<file path="src/rtl/issue_scheduler.sv">
// Tomasulo issue controller: owns ROB head/tail/count and per-class RS occupancy.
// Optional stall statistic enabled by defining STALL_STATS_EN.
module issue_scheduler #(
  parameter int ROB_DEPTH = 8,
  parameter int ROB_AW    = 3,
  parameter int RS_DEPTH  = 3
) (
  input  logic              clk1,
  input  logic              rst,
  input  logic              in_valid,
  output logic              in_ready,
  input  logic [3:0]        in_func,
  input  logic [3:0]        in_rd,
  input  logic [3:0]        in_rs1,
  input  logic [3:0]        in_rs2,
  output logic              iss_valid,
  output logic [1:0]        iss_class,
  output logic [ROB_AW-1:0] iss_tag,
  output logic [1:0]        iss_slot,
  output logic [3:0]        iss_func,
  output logic [3:0]        iss_rd,
  output logic [3:0]        iss_rs1,
  output logic [3:0]        iss_rs2,
  input  logic              rs_free,
  input  logic [1:0]        rs_free_class,
  input  logic [1:0]        rs_free_slot,
  input  logic              commit,
  input  logic              flush,
  output logic [ROB_AW-1:0] rob_head,
  output logic [ROB_AW-1:0] rob_tail,
  output logic [ROB_AW:0]   rob_count,
  output logic              rob_full,
  output logic              rob_empty,
  output logic [1:0]        add_count,
  output logic [1:0]        mul_count,
  output logic [1:0]        bch_count,
  output logic [15:0]       stall_cycles
);

  logic [ROB_AW-1:0]   head, tail;
  logic [ROB_AW:0]     count;
  logic [RS_DEPTH-1:0] add_map, mul_map, bch_map;
  logic [RS_DEPTH-1:0] cls_map, free_mask, acc_mask;
  logic [1:0]          in_class, acc_slot;
  logic                accept, commit_ok;

  function automatic logic [1:0] first_free(input logic [RS_DEPTH-1:0] map);
    logic [1:0] s;
    s = '0;
    for (int i = RS_DEPTH - 1; i >= 0; i--)
      if (!map[i]) s = i[1:0];
    return s;
  endfunction

  function automatic logic [1:0] pop(input logic [RS_DEPTH-1:0] map);
    logic [2:0] n;
    n = '0;
    for (int i = 0; i < RS_DEPTH; i++) n = n + {2'b00, map[i]};
    return n[1:0];
  endfunction

  always_comb begin
    in_class = in_func[3] ? (in_func[2] ? 2'd2 : 2'd1) : 2'd0;
    case (in_class)
      2'd0:    cls_map = add_map;
      2'd1:    cls_map = mul_map;
      default: cls_map = bch_map;
    endcase
  end

  assign rob_full  = (count == (ROB_AW+1)'(ROB_DEPTH));
  assign rob_empty = (count == '0);

  // Handshake: a transfer happens on a rising edge where in_valid && in_ready;
  // in_ready depends only on registered state and in_func, never on in_valid.
  assign in_ready  = !rst && !rob_full && !(&cls_map);
  assign accept    = in_valid && in_ready;
  assign commit_ok = commit && !rob_empty;
  assign acc_slot  = first_free(cls_map);

  // Out-of-range slot indices match no bit, so they are dropped here.
  always_comb begin
    free_mask = '0;
    acc_mask  = '0;
    for (int i = 0; i < RS_DEPTH; i++) begin
      free_mask[i] = rs_free && (rs_free_slot == i[1:0]);
      acc_mask[i]  = accept && (acc_slot == i[1:0]);
    end
  end

  always_ff @(posedge clk1) begin
    if (rst) begin
      head      <= '0;
      tail      <= '0;
      count     <= '0;
      add_map   <= '0;
      mul_map   <= '0;
      bch_map   <= '0;
      iss_valid <= 1'b0;
      iss_class <= '0;
      iss_tag   <= '0;
      iss_slot  <= '0;
      iss_func  <= '0;
      iss_rd    <= '0;
      iss_rs1   <= '0;
      iss_rs2   <= '0;
    end else if (flush) begin
      head      <= '0;
      tail      <= '0;
      count     <= '0;
      add_map   <= '0;
      mul_map   <= '0;
      bch_map   <= '0;
      iss_valid <= 1'b0;
    end else begin
      if (accept) tail <= tail + 1'b1;
      if (commit_ok) head <= head + 1'b1;
      if (accept && !commit_ok) count <= count + 1'b1;
      else if (!accept && commit_ok) count <= count - 1'b1;
      add_map <= (add_map & ~((rs_free_class == 2'd0) ? free_mask : '0))
               | ((in_class == 2'd0) ? acc_mask : '0);
      mul_map <= (mul_map & ~((rs_free_class == 2'd1) ? free_mask : '0))
               | ((in_class == 2'd1) ? acc_mask : '0);
      bch_map <= (bch_map & ~((rs_free_class == 2'd2) ? free_mask : '0))
               | ((in_class == 2'd2) ? acc_mask : '0);
      iss_valid <= accept;
      if (accept) begin
        iss_class <= in_class;
        iss_tag   <= tail;
        iss_slot  <= acc_slot;
        iss_func  <= in_func;
        iss_rd    <= in_rd;
        iss_rs1   <= in_rs1;
        iss_rs2   <= in_rs2;
      end
    end
  end

  assign rob_head  = head;
  assign rob_tail  = tail;
  assign rob_count = count;
  assign add_count = pop(add_map);
  assign mul_count = pop(mul_map);
  assign bch_count = pop(bch_map);

`ifdef STALL_STATS_EN
  logic [15:0] stall_q;
  always_ff @(posedge clk1) begin
    if (rst || flush) stall_q <= '0;
    else if (in_valid && !in_ready && stall_q != 16'hFFFF) stall_q <= stall_q + 16'd1;
  end
  assign stall_cycles = stall_q;
`else
  assign stall_cycles = 16'd0;
`endif

endmodule
</file>
<file path="config.mk">
export PLATFORM = asap7
export DESIGN_NAME = issue_scheduler
export DESIGN_NICKNAME = d
export VERILOG_FILES = /design/src/rtl/issue_scheduler.sv
export SDC_FILE = /design/constraint.sdc
export NUM_CORES = 1
export LEC_CHECK = 0
export ABC_AREA = 1
export BUFFER_PORTS_ARGS = -buffer_cell BUFx2_ASAP7_75t_R
export CAP_MARGIN = 10
export CORE_MARGIN = 1.5
export CORE_UTILIZATION = 51
export CORNER = WC
export DETAILED_ROUTE_END_ITERATION = 12
export PLACE_DENSITY = 0.81
export SYNTH_ARGS = -nofsm -noshare
export SYNTH_HDL_FRONTEND = slang
export SYNTH_SLANG_ARGS = --single-unit
</file>
<file path="constraint.sdc">
# times in ps, capacitances in fF
create_clock -name clk1 -period 610 [get_ports clk1]
set_input_delay 61 -clock clk1 [delete_from_list [all_inputs] [get_ports clk1]]
set_output_delay 61 -clock clk1 [all_outputs]
set_load 3 [all_outputs]
</file>
==> results.py, run 1 <==
metrics = {
    "cts": {
        "numCtsBuffers": 5,
        "htree_levels": 2,
        "clockRootBuffer": "BUFx2",
        "postCtsSetupBuffers": 0,
        "cts_sinks": 43,
        "cts_resized": 0,
        "postCtsHoldBufs": 0,
        "cts_tree": "built",
        "cts_buffer_depth": 2,
        "clk_latency_ps": 83,
        "clk_pin_slew_ps": 60,
    },
    "die": {
        "rows": 28,
        "ioPinCount": 85,
        "dieArea_um2": 119,
        "die_x_um": 10.9,
        "fp.coreArea_um2": 59.2,
        "die_h_um": 10.9,
        "start_util_pct": 53.7,
    },
    "grt": {
        "overflow": 0,
        "grt_usage_pct": 6.49,
        "grt_pass1_wl_um": 1010,
        "grt_max_degree": 20,
        "first_global_vias": 2178,
    },
    "detailed_routing": {
        "firstDrtPassIters": 4,
        "totalWireLength_um": 659,
        "num_vias": 2316,
        "m3_length_um": 285,
        "vias_per_cell": 5.66,
        "drt_iter0_drc": 30,
        "wl_per_cell_um": 1.61,
        "drc": 0,
        "wl_m2_um": 267,
        "wl_m4_um": 66,
        "ant_nets": 0,
    },
    "logic_synthesis": {
        "yosysWarnings": 1,
        "syn_inst": 267,
        "yosys.area_share.simple_pct": 19.7,
        "synth_cell_type_count": 25,
        "synth_comb_area_leader": "compound AO/OA/AOI/OAI gates",
        "syn_area_um2": 31.8,
        "synthAdderAreaFrac_pct": 2.57,
        "synth_compound_area_share_pct": 22.8,
        "synthFlopType": "DFFHQNx1",
        "synth-seq-cells": 43,
        "ys_seq_area_share_pct": 39.4,
        "avgSynthCellArea_um2": 0.119,
        "synth-xor-area-share_pct": 1.01,
        "async_reset_ff_share_pct": 0,
    },
    "setup_path": {
        "critical_path_class": "flip-flop to flip-flop",
        "cp_slowest_cell": "DFFHQNx1",
        "startpoint_type": "flip-flop",
        "cp.depth": 13,
        "critical-path-top-delay-family": "simple AND/OR/NAND/NOR gates",
        "slowest_delay_ps": 117,
        "crit_start": "rob_count[0]",
        "arrival_ps": 589,
        "crit_chain": "AND3x1 -> AO21x1 -> INVx1 -> OAI21x1 -> NOR2x1 -> NAND2x1 -> INVx1 -> FAx1 -> INVx1 -> AOI21x1 -> NOR2x1 -> AND2x2 -> NOR2x1",
        "rrSetupSlack_ps": 89,
        "crit_buf_inv": 3,
        "critPathMaxFanout": 5,
        "rr_startpoint": "rob_count[0]",
        "cp.required_ps": 677,
        "cp-end-kind": "flip-flop",
        "timing.rr.end": "rob_count[2]",
        "r2r.worst_path.cells": 13,
    },
    "placement": {
        "placedCellCount": 387,
        "post-place-ws_ps": 55.3,
        "io_buffers": 68,
        "hpwl_um": 533,
        "gp_congestion": 0.513,
    },
    "sta": {
        "finalHoldViolCount": 0,
        "fin_crit_sh_pct": 85.4,
        "setup_tns_ps": 0,
        "tightest_slew_ps": 207,
        "setup_slack_ps": 88.8,
        "fmax_mhz": 1920,
        "maxSlewHeadroom_pct": 35.4,
        "finalCriticalPeriod_ps": 521,
        "drv_slew": 0,
        "fin_worst_skew_ps": 8.29,
        "grt_setup_unrepaired": "false",
        "finalSetupViolations": 0,
    },
    "cells_and_area": {
        "fin_nets": 382,
        "areaGrowthSynthToFinish_pct": 23.0,
        "final_layout_size_suffix_gt1_share_pct": 36.3,
        "fin_cells": 409,
        "mostFrequentLayoutCells": "BUFx2, INVx1, DFFHQNx1",
        "final_common_cell": "BUFx2",
        "diodes": 0,
    },
    "pwr": {
        "leakagePower_nw": 484,
        "ir_worst_vdd_mv": 0.786,
        "p_per_area_nw_per_um2": 3280,
        "total_power_mw": 0.128,
    },
    "min_path": {
        "holdPathStages": 2,
        "hp-start": "in_func[2]",
        "whs_endpoint": "iss_func[2]",
        "worstHoldPathType": "primary input to flip-flop",
    },
    "job": {
        "cap_violations": 0,
    },
    "run_status": {
        "status": "finished, final reports clean",
    },
}
[worst register-to-register path, stage by stage (launching register included)]
cell	delay, ps
DFFHQNx1	117
AND3x1	74
AO21x1	45
INVx1	20
OAI21x1	15
NOR2x1	23
NAND2x1	18
INVx1	21
FAx1	45
INVx1	29
AOI21x1	24
NOR2x1	25
AND2x2	34
NOR2x1	16
[through the flow]
| step | util (%) | hold WS [ps] | cell area, um2 |
|---|---|---|---|
| floorplan | - | 74.2 | 32.4 |
| global placement | 63.3 | 93.7 | 37.5 |
| detailed placement | 63.3 | 94.1 | 37.5 |
| CTS | 64.3 | 0.324 | 38.1 |
| global route | 66.0 | 12.5 | 39.1 |
| finish | 66.0 | 20.6 | 39.1 |
[power breakdown]
part | internal [mW] | total [mW] | switching, mW
combinational | 0.0113 | 0.0283 | 0.0166
sequential | 0.0686 | 0.0698 | 0.00108
clock | 0.00900 | 0.0301 | 0.0211
total | 0.0888 | 0.128 | 0.0388
[sequential cells by signal, summed over array words and instances, names as in the netlist, 4 cells and up]
register,cells
iss_rd,4
iss_rs2,4
iss_func,4
rob_count,4
iss_rs1,4
[synth_stat cells (2+ instances only)]
master | n | area share, %
NOR2x2 | 2 | 0.92
BUFx6f | 2 | 0.92
NAND2x1 | 16 | 4.4
NOR2x1 | 26 | 7.2
AND3x1 | 11 | 3.0
AO22x2 | 11 | 5.0
XOR2x2 | 2 | 1.0
INVx1 | 64 | 8.8
AO21x1 | 14 | 3.9
AND2x2 | 6 | 1.7
OR3x1 | 4 | 1.1
AO22x1 | 8 | 3.3
AOI21x1 | 14 | 5.1
DFFHQNx1 | 43 | 39
OAI21x1 | 3 | 1.1
BUFx2 | 18 | 4.1
OA21x2 | 12 | 3.9
FAx1 | 4 | 2.6
[cell families (layout without fill, tap and decap cells)]
| group | Yosys count | in the layout |
|---|---|---|
| adders and majority gates | 4 | 4 |
| AOI/OAI and AO/OA | 63 | 63 |
| other | 1 | 16 |
| buffers and inverters | 86 | 157 |
| xor gates and xnor gates | 2 | 2 |
| DFF | 43 | 43 |
| and+or+nand+nor | 68 | 68 |
[worst max-delay path by stage]
stage          slack [ps]      endpoint
3_5_place_dp           55  rob_count[2]
4_1_cts                89  rob_count[2]
6_report               89  rob_count[2]
2_1_floorplan          75  rob_count[2]
3_3_place_gp           67  rob_count[2]
5_1_grt                69  rob_count[2]
[layout make-up]
cell class	instances	area [um2]
Clock buffer	6	0.437
Clock inverter	2	0.146
Fill cell	345	20.1
Inverter	65	2.89
Multi-Input combinational cell	137	14.6
Sequential cell	43	12.5
Tap cell	56	1.63
Tie cell	16	0.700
Timing Repair Buffer	84	6.12
[routing by layer]
| layer | track usage (%) | share of wire [%] | vias to the layer above |
|---|---|---|---|
| M1 | - | - | 958 |
| M2 | 14.2 | 41 | 1170 |
| M3 | 11.7 | 43 | 139 |
| M4 | 2.99 | 10 | 49 |
| M5 | 2.99 | 6.1 | 0 |
| M6 | 0 | 0 | 0 |
| M7 | 0 | 0 | - |
(Power assumes the default switching activity.)
==> run 2, diff against run 1 <==
--- a/config.mk
+++ b/config.mk
@@ -5,11 +5,11 @@
 export SDC_FILE = /design/constraint.sdc
 export NUM_CORES = 1
 export LEC_CHECK = 0
-export ABC_AREA = 1
+export ABC_AREA = 0
 export BUFFER_PORTS_ARGS = -buffer_cell BUFx2_ASAP7_75t_R
 export CAP_MARGIN = 10
 export CORE_MARGIN = 1.5
-export CORE_UTILIZATION = 51
+export CORE_UTILIZATION = 52
 export CORNER = WC
 export DETAILED_ROUTE_END_ITERATION = 12
 export PLACE_DENSITY = 0.81
==> run 2 against run 1 <==
Cell count rose by 2.7%. First-iteration DRC count rose to 2.5 times the previous value. Clock-buffer cell count did not move. Critical path type unchanged. Critical endpoint is now iss_class[0]. Highest routed layer unchanged.
==> results.py, run 2 <==
metrics = {
    "die": {
        "ioPinCount": 85,
        "die_x_um": 11.1,
        "dieArea_um2": 123,
        "fp.coreArea_um2": 63.0,
        "start_util_pct": 53.9,
        "die_h_um": 11.1,
        "rows": 29,
    },
    "sta": {
        "fin_crit_sh_pct": 88.9,
        "grt_setup_unrepaired": "false",
        "tightest_slew_ps": 205,
        "finalCriticalPeriod_ps": 542,
        "setup_tns_ps": 0,
        "maxSlewHeadroom_pct": 35.9,
        "finalHoldViolCount": 0,
        "finalSetupViolations": 0,
        "fin_worst_skew_ps": 9.41,
        "fmax_mhz": 1840,
        "drv_slew": 0,
    },
    "logic_synthesis": {
        "syn_inst": 291,
        "async_reset_ff_share_pct": 0,
        "synth-xor-area-share_pct": 1.89,
        "synth-seq-cells": 43,
        "synthTopCellsByCount": "INVx1, DFFHQNx1, BUFx2",
        "yosysWarnings": 1,
        "synth_cell_type_count": 32,
        "yosys.area.top_type": "DFFHQNx1",
        "yosys.area_share.simple_pct": 21.3,
        "synth_area_leaders": "DFFHQNx1, INVx1, AO21x1, AND3x1, BUFx2",
        "yosys.area.top_type_share_pct": 36.9,
        "syn_area_um2": 34.0,
        "avgSynthCellArea_um2": 0.117,
        "synthFlopType": "DFFHQNx1",
        "ys_seq_area_share_pct": 36.9,
        "synthAdderAreaFrac_pct": 2.40,
        "synth_compound_area_share_pct": 21.0,
        "synth_comb_area_leader": "simple AND/OR/NAND/NOR gates",
        "yosysMostFrequentCell": "INVx1",
    },
    "detailed_routing": {
        "vias_per_cell": 5.87,
        "drt_iter0_drc": 76,
        "totalWireLength_um": 682,
        "wl_per_cell_um": 1.62,
        "drc": 0,
        "ant_nets": 0,
        "firstDrtPassIters": 3,
        "num_vias": 2465,
    },
    "pwr": {
        "combPwrFrac_pct": 19.4,
        "p_sw_mw": 0.0378,
        "leakagePower_nw": 528,
        "ir_worst_vdd_mv": 0.854,
        "seqPwrFrac_pct": 53.1,
        "clkPwrFrac_pct": 27.5,
        "p_sw_share_pct": 28.9,
        "p_int_mw": 0.0925,
        "p_per_area_nw_per_um2": 3240,
    },
    "run_status": {
        "status": "finished, final reports clean",
    },
    "setup_path": {
        "critPathMaxFanout": 14,
        "cp_slowest_cell": "DFFHQNx1",
        "startpoint_type": "flip-flop",
        "critical-path-top-cell-by-count": "OA211x2",
        "crit_chain": "NAND3x1 -> OA211x2 -> BUFx2 -> NAND2x1 -> AO21x2 -> INVx1 -> BUFx5 -> OA211x2",
        "rrSetupSlack_ps": 68,
        "timing.rr.end": "iss_class[0]",
        "arrival_ps": 606,
        "rr_startpoint": "rob_count[0]",
        "critical_path_class": "flip-flop to flip-flop",
        "crit_buf_inv": 3,
        "r2r.worst_path.cells": 8,
        "cp-end-kind": "flip-flop",
        "cp.required_ps": 674,
        "critical-path-top-delay-family": "buffers and inverters",
        "slowest_delay_ps": 135,
    },
    "placement": {
        "placedCellCount": 400,
        "io_buffers": 68,
        "gp_congestion": 0.514,
        "hpwl_um": 533,
    },
    "min_path": {
        "hp-start": "flush",
        "whs_endpoint": "rob_count[0]",
        "worstHoldPathType": "primary input to flip-flop",
        "holdPathStages": 3,
    },
    "cts": {
        "cts_tree": "built",
        "numCtsBuffers": 5,
        "htree_levels": 2,
        "postCtsSetupBuffers": 0,
        "postCtsHoldBufs": 12,
        "cts_resized": 0,
        "cts_buffer_depth": 2,
        "clk_latency_ps": 83,
        "clk_pin_slew_ps": 65,
        "cts_sinks": 43,
        "clockRootBuffer": "BUFx2",
    },
    "cells_and_area": {
        "mostFrequentLayoutCells": "BUFx2, INVx1, DFFHQNx1",
        "fin_cells": 420,
        "fin_nets": 391,
        "diodes": 0,
        "post-route-util_pct": 64.0,
        "nFillCells": 351,
        "final_layout_size_suffix_gt1_share_pct": 40.3,
        "final_common_cell": "BUFx2",
        "areaGrowthSynthToFinish_pct": 18.7,
    },
    "grt": {
        "grt_max_degree": 25,
        "grt.busiest_layer": "M2",
        "grt_usage_pct": 6.70,
        "grt_pass1_wl_um": 1080,
        "m3_usage_pct": 13.3,
        "first_global_vias": 2363,
        "overflow": 0,
        "grtUsagem2_pct": 14.0,
        "gr-usage-m4_pct": 2.55,
    },
    "job": {
        "cap_violations": 0,
    },
}
-- run 2: changes by cell type after synthesis, sizes merged, moves of 13 or more --
cell / delta
NOR2: -19
AO22: -18
BUF: +15
AND3: +14
AND2: +13
AO21: +13
-- run 2: cell type report --
| class | count | area (um2) | share of cell area (%) |
|---|---|---|---|
| Tie cell | 16 | 0.700 | 1.74 |
| Multi-Input combinational cell | 151 | 15.8 | 39.3 |
| Clock buffer | 6 | 0.569 | 1.41 |
| Inverter | 60 | 2.62 | 6.51 |
| Clock inverter | 2 | 0.175 | 0.434 |
| Tap cell | 58 | 1.69 | 4.20 |
| Sequential cell | 43 | 12.5 | 31.1 |
| Timing Repair Buffer | 84 | 6.17 | 15.3 |
-- run 2: cell families (layout without fill, tap and decap cells) --
| group | Yosys count | in the layout |
|---|---|---|
| XOR/XNOR | 4 | 4 |
| AND/OR/NAND/NOR | 79 | 79 |
| buffers and inverters | 96 | 152 |
| flip-flops | 43 | 43 |
| adder cells (fa/ha/maj) | 4 | 4 |
| AO/OA/AOI/OAI | 64 | 64 |
| other | 1 | 16 |
-- run 2: worst max path at each step --
stage	endpoint	cells past startpoint	startpoint	slack (ps)
2_1_floorplan	rob_count[2]	11	rob_count[0]	73
3_3_place_gp	rob_count[2]	10	in_func[3]	60
3_5_place_dp	rob_count[2]	10	in_func[3]	53
4_1_cts	iss_class[0]	8	rob_count[0]	73
5_1_grt	iss_class[0]	8	rob_count[0]	52
6_report	iss_class[0]	8	rob_count[0]	68
-- run 2: routing by layer --
layer / vias to the layer above / share of wire (%) / wire (um)
M7: - / 0 / 0
M2: 1265 / 40 / 270
M1: 1023 / - / -
M4: 44 / 8.5 / 58
M5: 0 / 6.2 / 42
M3: 133 / 46 / 311
M6: 0 / 0 / 0
-- run 2: power by group through the flow --
stage	sequential, mW	combinational [mW]	clock (mW)
6_report	0.0695	0.0253	0.0360
5_1_grt	0.0697	0.0266	0.0386
4_1_cts	0.0695	0.0254	0.0365
3_5_place_dp	0.0723	0.0243	0
3_3_place_gp	0.0723	0.0241	0
2_1_floorplan	0.0720	0.0208	0
-- run 2: tightest hold or removal path: stages --
cell and delay (ps):
BUFx2 24, OR5x1 34, OAI21x1 12
-- run 2: metrics by stage --
stage	worst slack (ps)	hold slack, ps	power, mW	instance area, um2
after CTS	72.9	13.9	0.131	40.3
after floorplan	72.8	73.7	0.0928	34.6
after detailed placement	52.6	99.9	0.0966	38.7
after global placement	59.9	99.4	0.0964	38.7
after global routing	51.8	9.72	0.135	40.3
final	67.7	16.7	0.131	40.3
==> run 3, diff against run 2 <==
--- a/config.mk
+++ b/config.mk
@@ -8,6 +8,7 @@
 export ABC_AREA = 0
 export BUFFER_PORTS_ARGS = -buffer_cell BUFx2_ASAP7_75t_R
 export CAP_MARGIN = 10
+export CORE_ASPECT_RATIO = 1.25
 export CORE_MARGIN = 1.5
 export CORE_UTILIZATION = 52
 export CORNER = WC
==> run 3 against run 2 <==
Clock-buffer cell count is 2 higher. Sequential share of layout area is 0.78 points lower. Worst setup slack better by 7.6 ps. Maximum frequency is 1.4% higher. Final area is 2.6% higher. Critical path depth is 1 higher. Flip-flop and latch count stayed put. Routed wire length is 1.5% lower. Via count is 0.41% higher. Combinational power hardly changed. Non-clock buffer count is 1 higher. Die area is 0.25% higher. Highest routed layer unchanged.
==> results.py, run 3 (same netlist as run 2, synthesis figures left out) <==
metrics = {
    "run_status": {
        "status": "finished, final reports clean",
    },
    "cts": {
        "clk_pin_slew_ps": 64,
        "postCtsSetupBuffers": 0,
        "htree_levels": 2,
        "numCtsBuffers": 5,
        "clockRootBuffer": "BUFx2",
        "cts_tree": "built",
        "cts_sinks": 43,
        "cts_buffer_depth": 2,
        "clk_latency_ps": 84,
    },
    "detailed_routing": {
        "drc": 0,
        "num_vias": 2475,
        "totalWireLength_um": 672,
        "ant_nets": 0,
        "vias_per_cell": 5.77,
        "firstDrtPassIters": 3,
        "drt_iter0_drc": 48,
        "wl_per_cell_um": 1.57,
    },
    "cells_and_area": {
        "mostFrequentLayoutCells": "BUFx2, INVx1, DFFHQNx1",
        "diodes": 0,
        "final_layout_size_suffix_gt1_share_pct": 40.5,
        "fin_nets": 392,
        "stdcell_area_um2": 41.3,
        "fin_cells": 429,
        "areaGrowthSynthToFinish_pct": 21.8,
        "final_common_cell": "BUFx2",
    },
    "die": {
        "ioPinCount": 85,
        "dieArea_um2": 123,
        "die_x_um": 10.2,
        "fp.coreArea_um2": 64.0,
        "start_util_pct": 53.1,
        "die_h_um": 12.0,
        "rows": 33,
    },
    "sta": {
        "finalHoldViolCount": 0,
        "grt_setup_unrepaired": "false",
        "fin_worst_skew_ps": 11.0,
        "fmax_mhz": 1870,
        "setup_tns_ps": 0,
        "maxSlewHeadroom_pct": 36.4,
        "tightest_slew_ps": 203,
        "finalCriticalPeriod_ps": 535,
        "setup_slack_ps": 75.3,
        "finalSetupViolations": 0,
        "drv_slew": 0,
        "fin_crit_sh_pct": 87.6,
    },
    "min_path": {
        "holdPathStages": 3,
        "whs_endpoint": "rob_count[0]",
        "worstHoldPathType": "primary input to flip-flop",
        "hp-start": "flush",
    },
    "setup_path": {
        "arrival_ps": 620,
        "critical_path_class": "flip-flop to flip-flop",
        "rr_startpoint": "bch_map[0]",
        "cp-end-kind": "flip-flop",
        "startpoint_type": "flip-flop",
        "cp.required_ps": 695,
        "rrSetupSlack_ps": 75,
        "r2r.worst_path.cells": 9,
        "critPathMaxFanout": 6,
        "timing.rr.end": "rob_count[2]",
    },
    "grt": {
        "grt_max_degree": 25,
        "grt_pass1_wl_um": 1080,
        "first_global_vias": 2448,
        "overflow": 0,
        "grt_usage_pct": 6.69,
    },
    "placement": {
        "hpwl_um": 539,
        "dpl_cell_area_um2": 39.0,
        "io_buffers": 68,
        "placedCellCount": 409,
        "post-place-ws_ps": 49.5,
        "gp_congestion": 0.520,
    },
    "pwr": {
        "p_per_area_nw_per_um2": 3740,
        "leakagePower_nw": 548,
        "ir_worst_vdd_mv": 1.30,
    },
    "job": {
        "cap_violations": 0,
    },
}
## run 3: stage by stage
stage               hold slack (ps)  total power, mW  util [%]
floorplan                      73.7           0.0928         -
global placement               99.3           0.0965      61.0
detailed placement             99.6           0.0967      61.0
CTS                            13.7            0.155      64.6
global route                   9.87            0.159      64.6
finish                         15.4            0.155      64.6
## run 3: where the power goes
part,internal [mW],switching (mW)
clock,0.0377,0.0221
combinational,0.0108,0.0145
sequential,0.0682,0.00103
## run 3: worst max path at each step
stage | cells past startpoint | from | endpoint | slack, ps
after global routing | 8 | rob_count[1] | iss_class[0] | 64
after floorplan | 11 | rob_count[0] | rob_count[2] | 73
after CTS | 9 | bch_map[0] | rob_count[2] | 78
after detailed placement | 10 | in_func[3] | rob_count[2] | 49
final | 9 | bch_map[0] | rob_count[2] | 75
after global placement | 10 | in_func[3] | rob_count[2] | 60
## run 3: cell type report
class,instances,area [um2]
tie cells,16,0.700
well taps,66,1.92
repair buffers,85,6.27
flip-flops and latches,43,12.5
fillers,354,22.6
clock buffers,8,1.44
inverters,60,2.62
multi-input cells,151,15.8
## run 3: what timing repair did
item	in CTS	in global routing
hold buffers	12	0
resized for setup	0	0
hold endpoints to repair	12	0
## run 3: routing by layer
layer | GRT usage [%] | routed length [um] | vias to the layer above
M7 | 0 | 0 | -
M2 | 12.9 | 235 | 1264
M1 | - | - | 1025
M5 | 2.31 | 36 | 0
M6 | 0 | 0 | 0
M3 | 14.4 | 332 | 137
M4 | 2.81 | 67 | 49
## run 3: critical path, cell delays in order, from the launching register on
cell and delay, ps:
DFFHQNx1 109, AND2x4 42, AO211x2 44, AO22x2 52
OA211x2 70, FAx1 46, AND3x1 55, OAI21x1 24
OA211x2 61, AO21x1 34
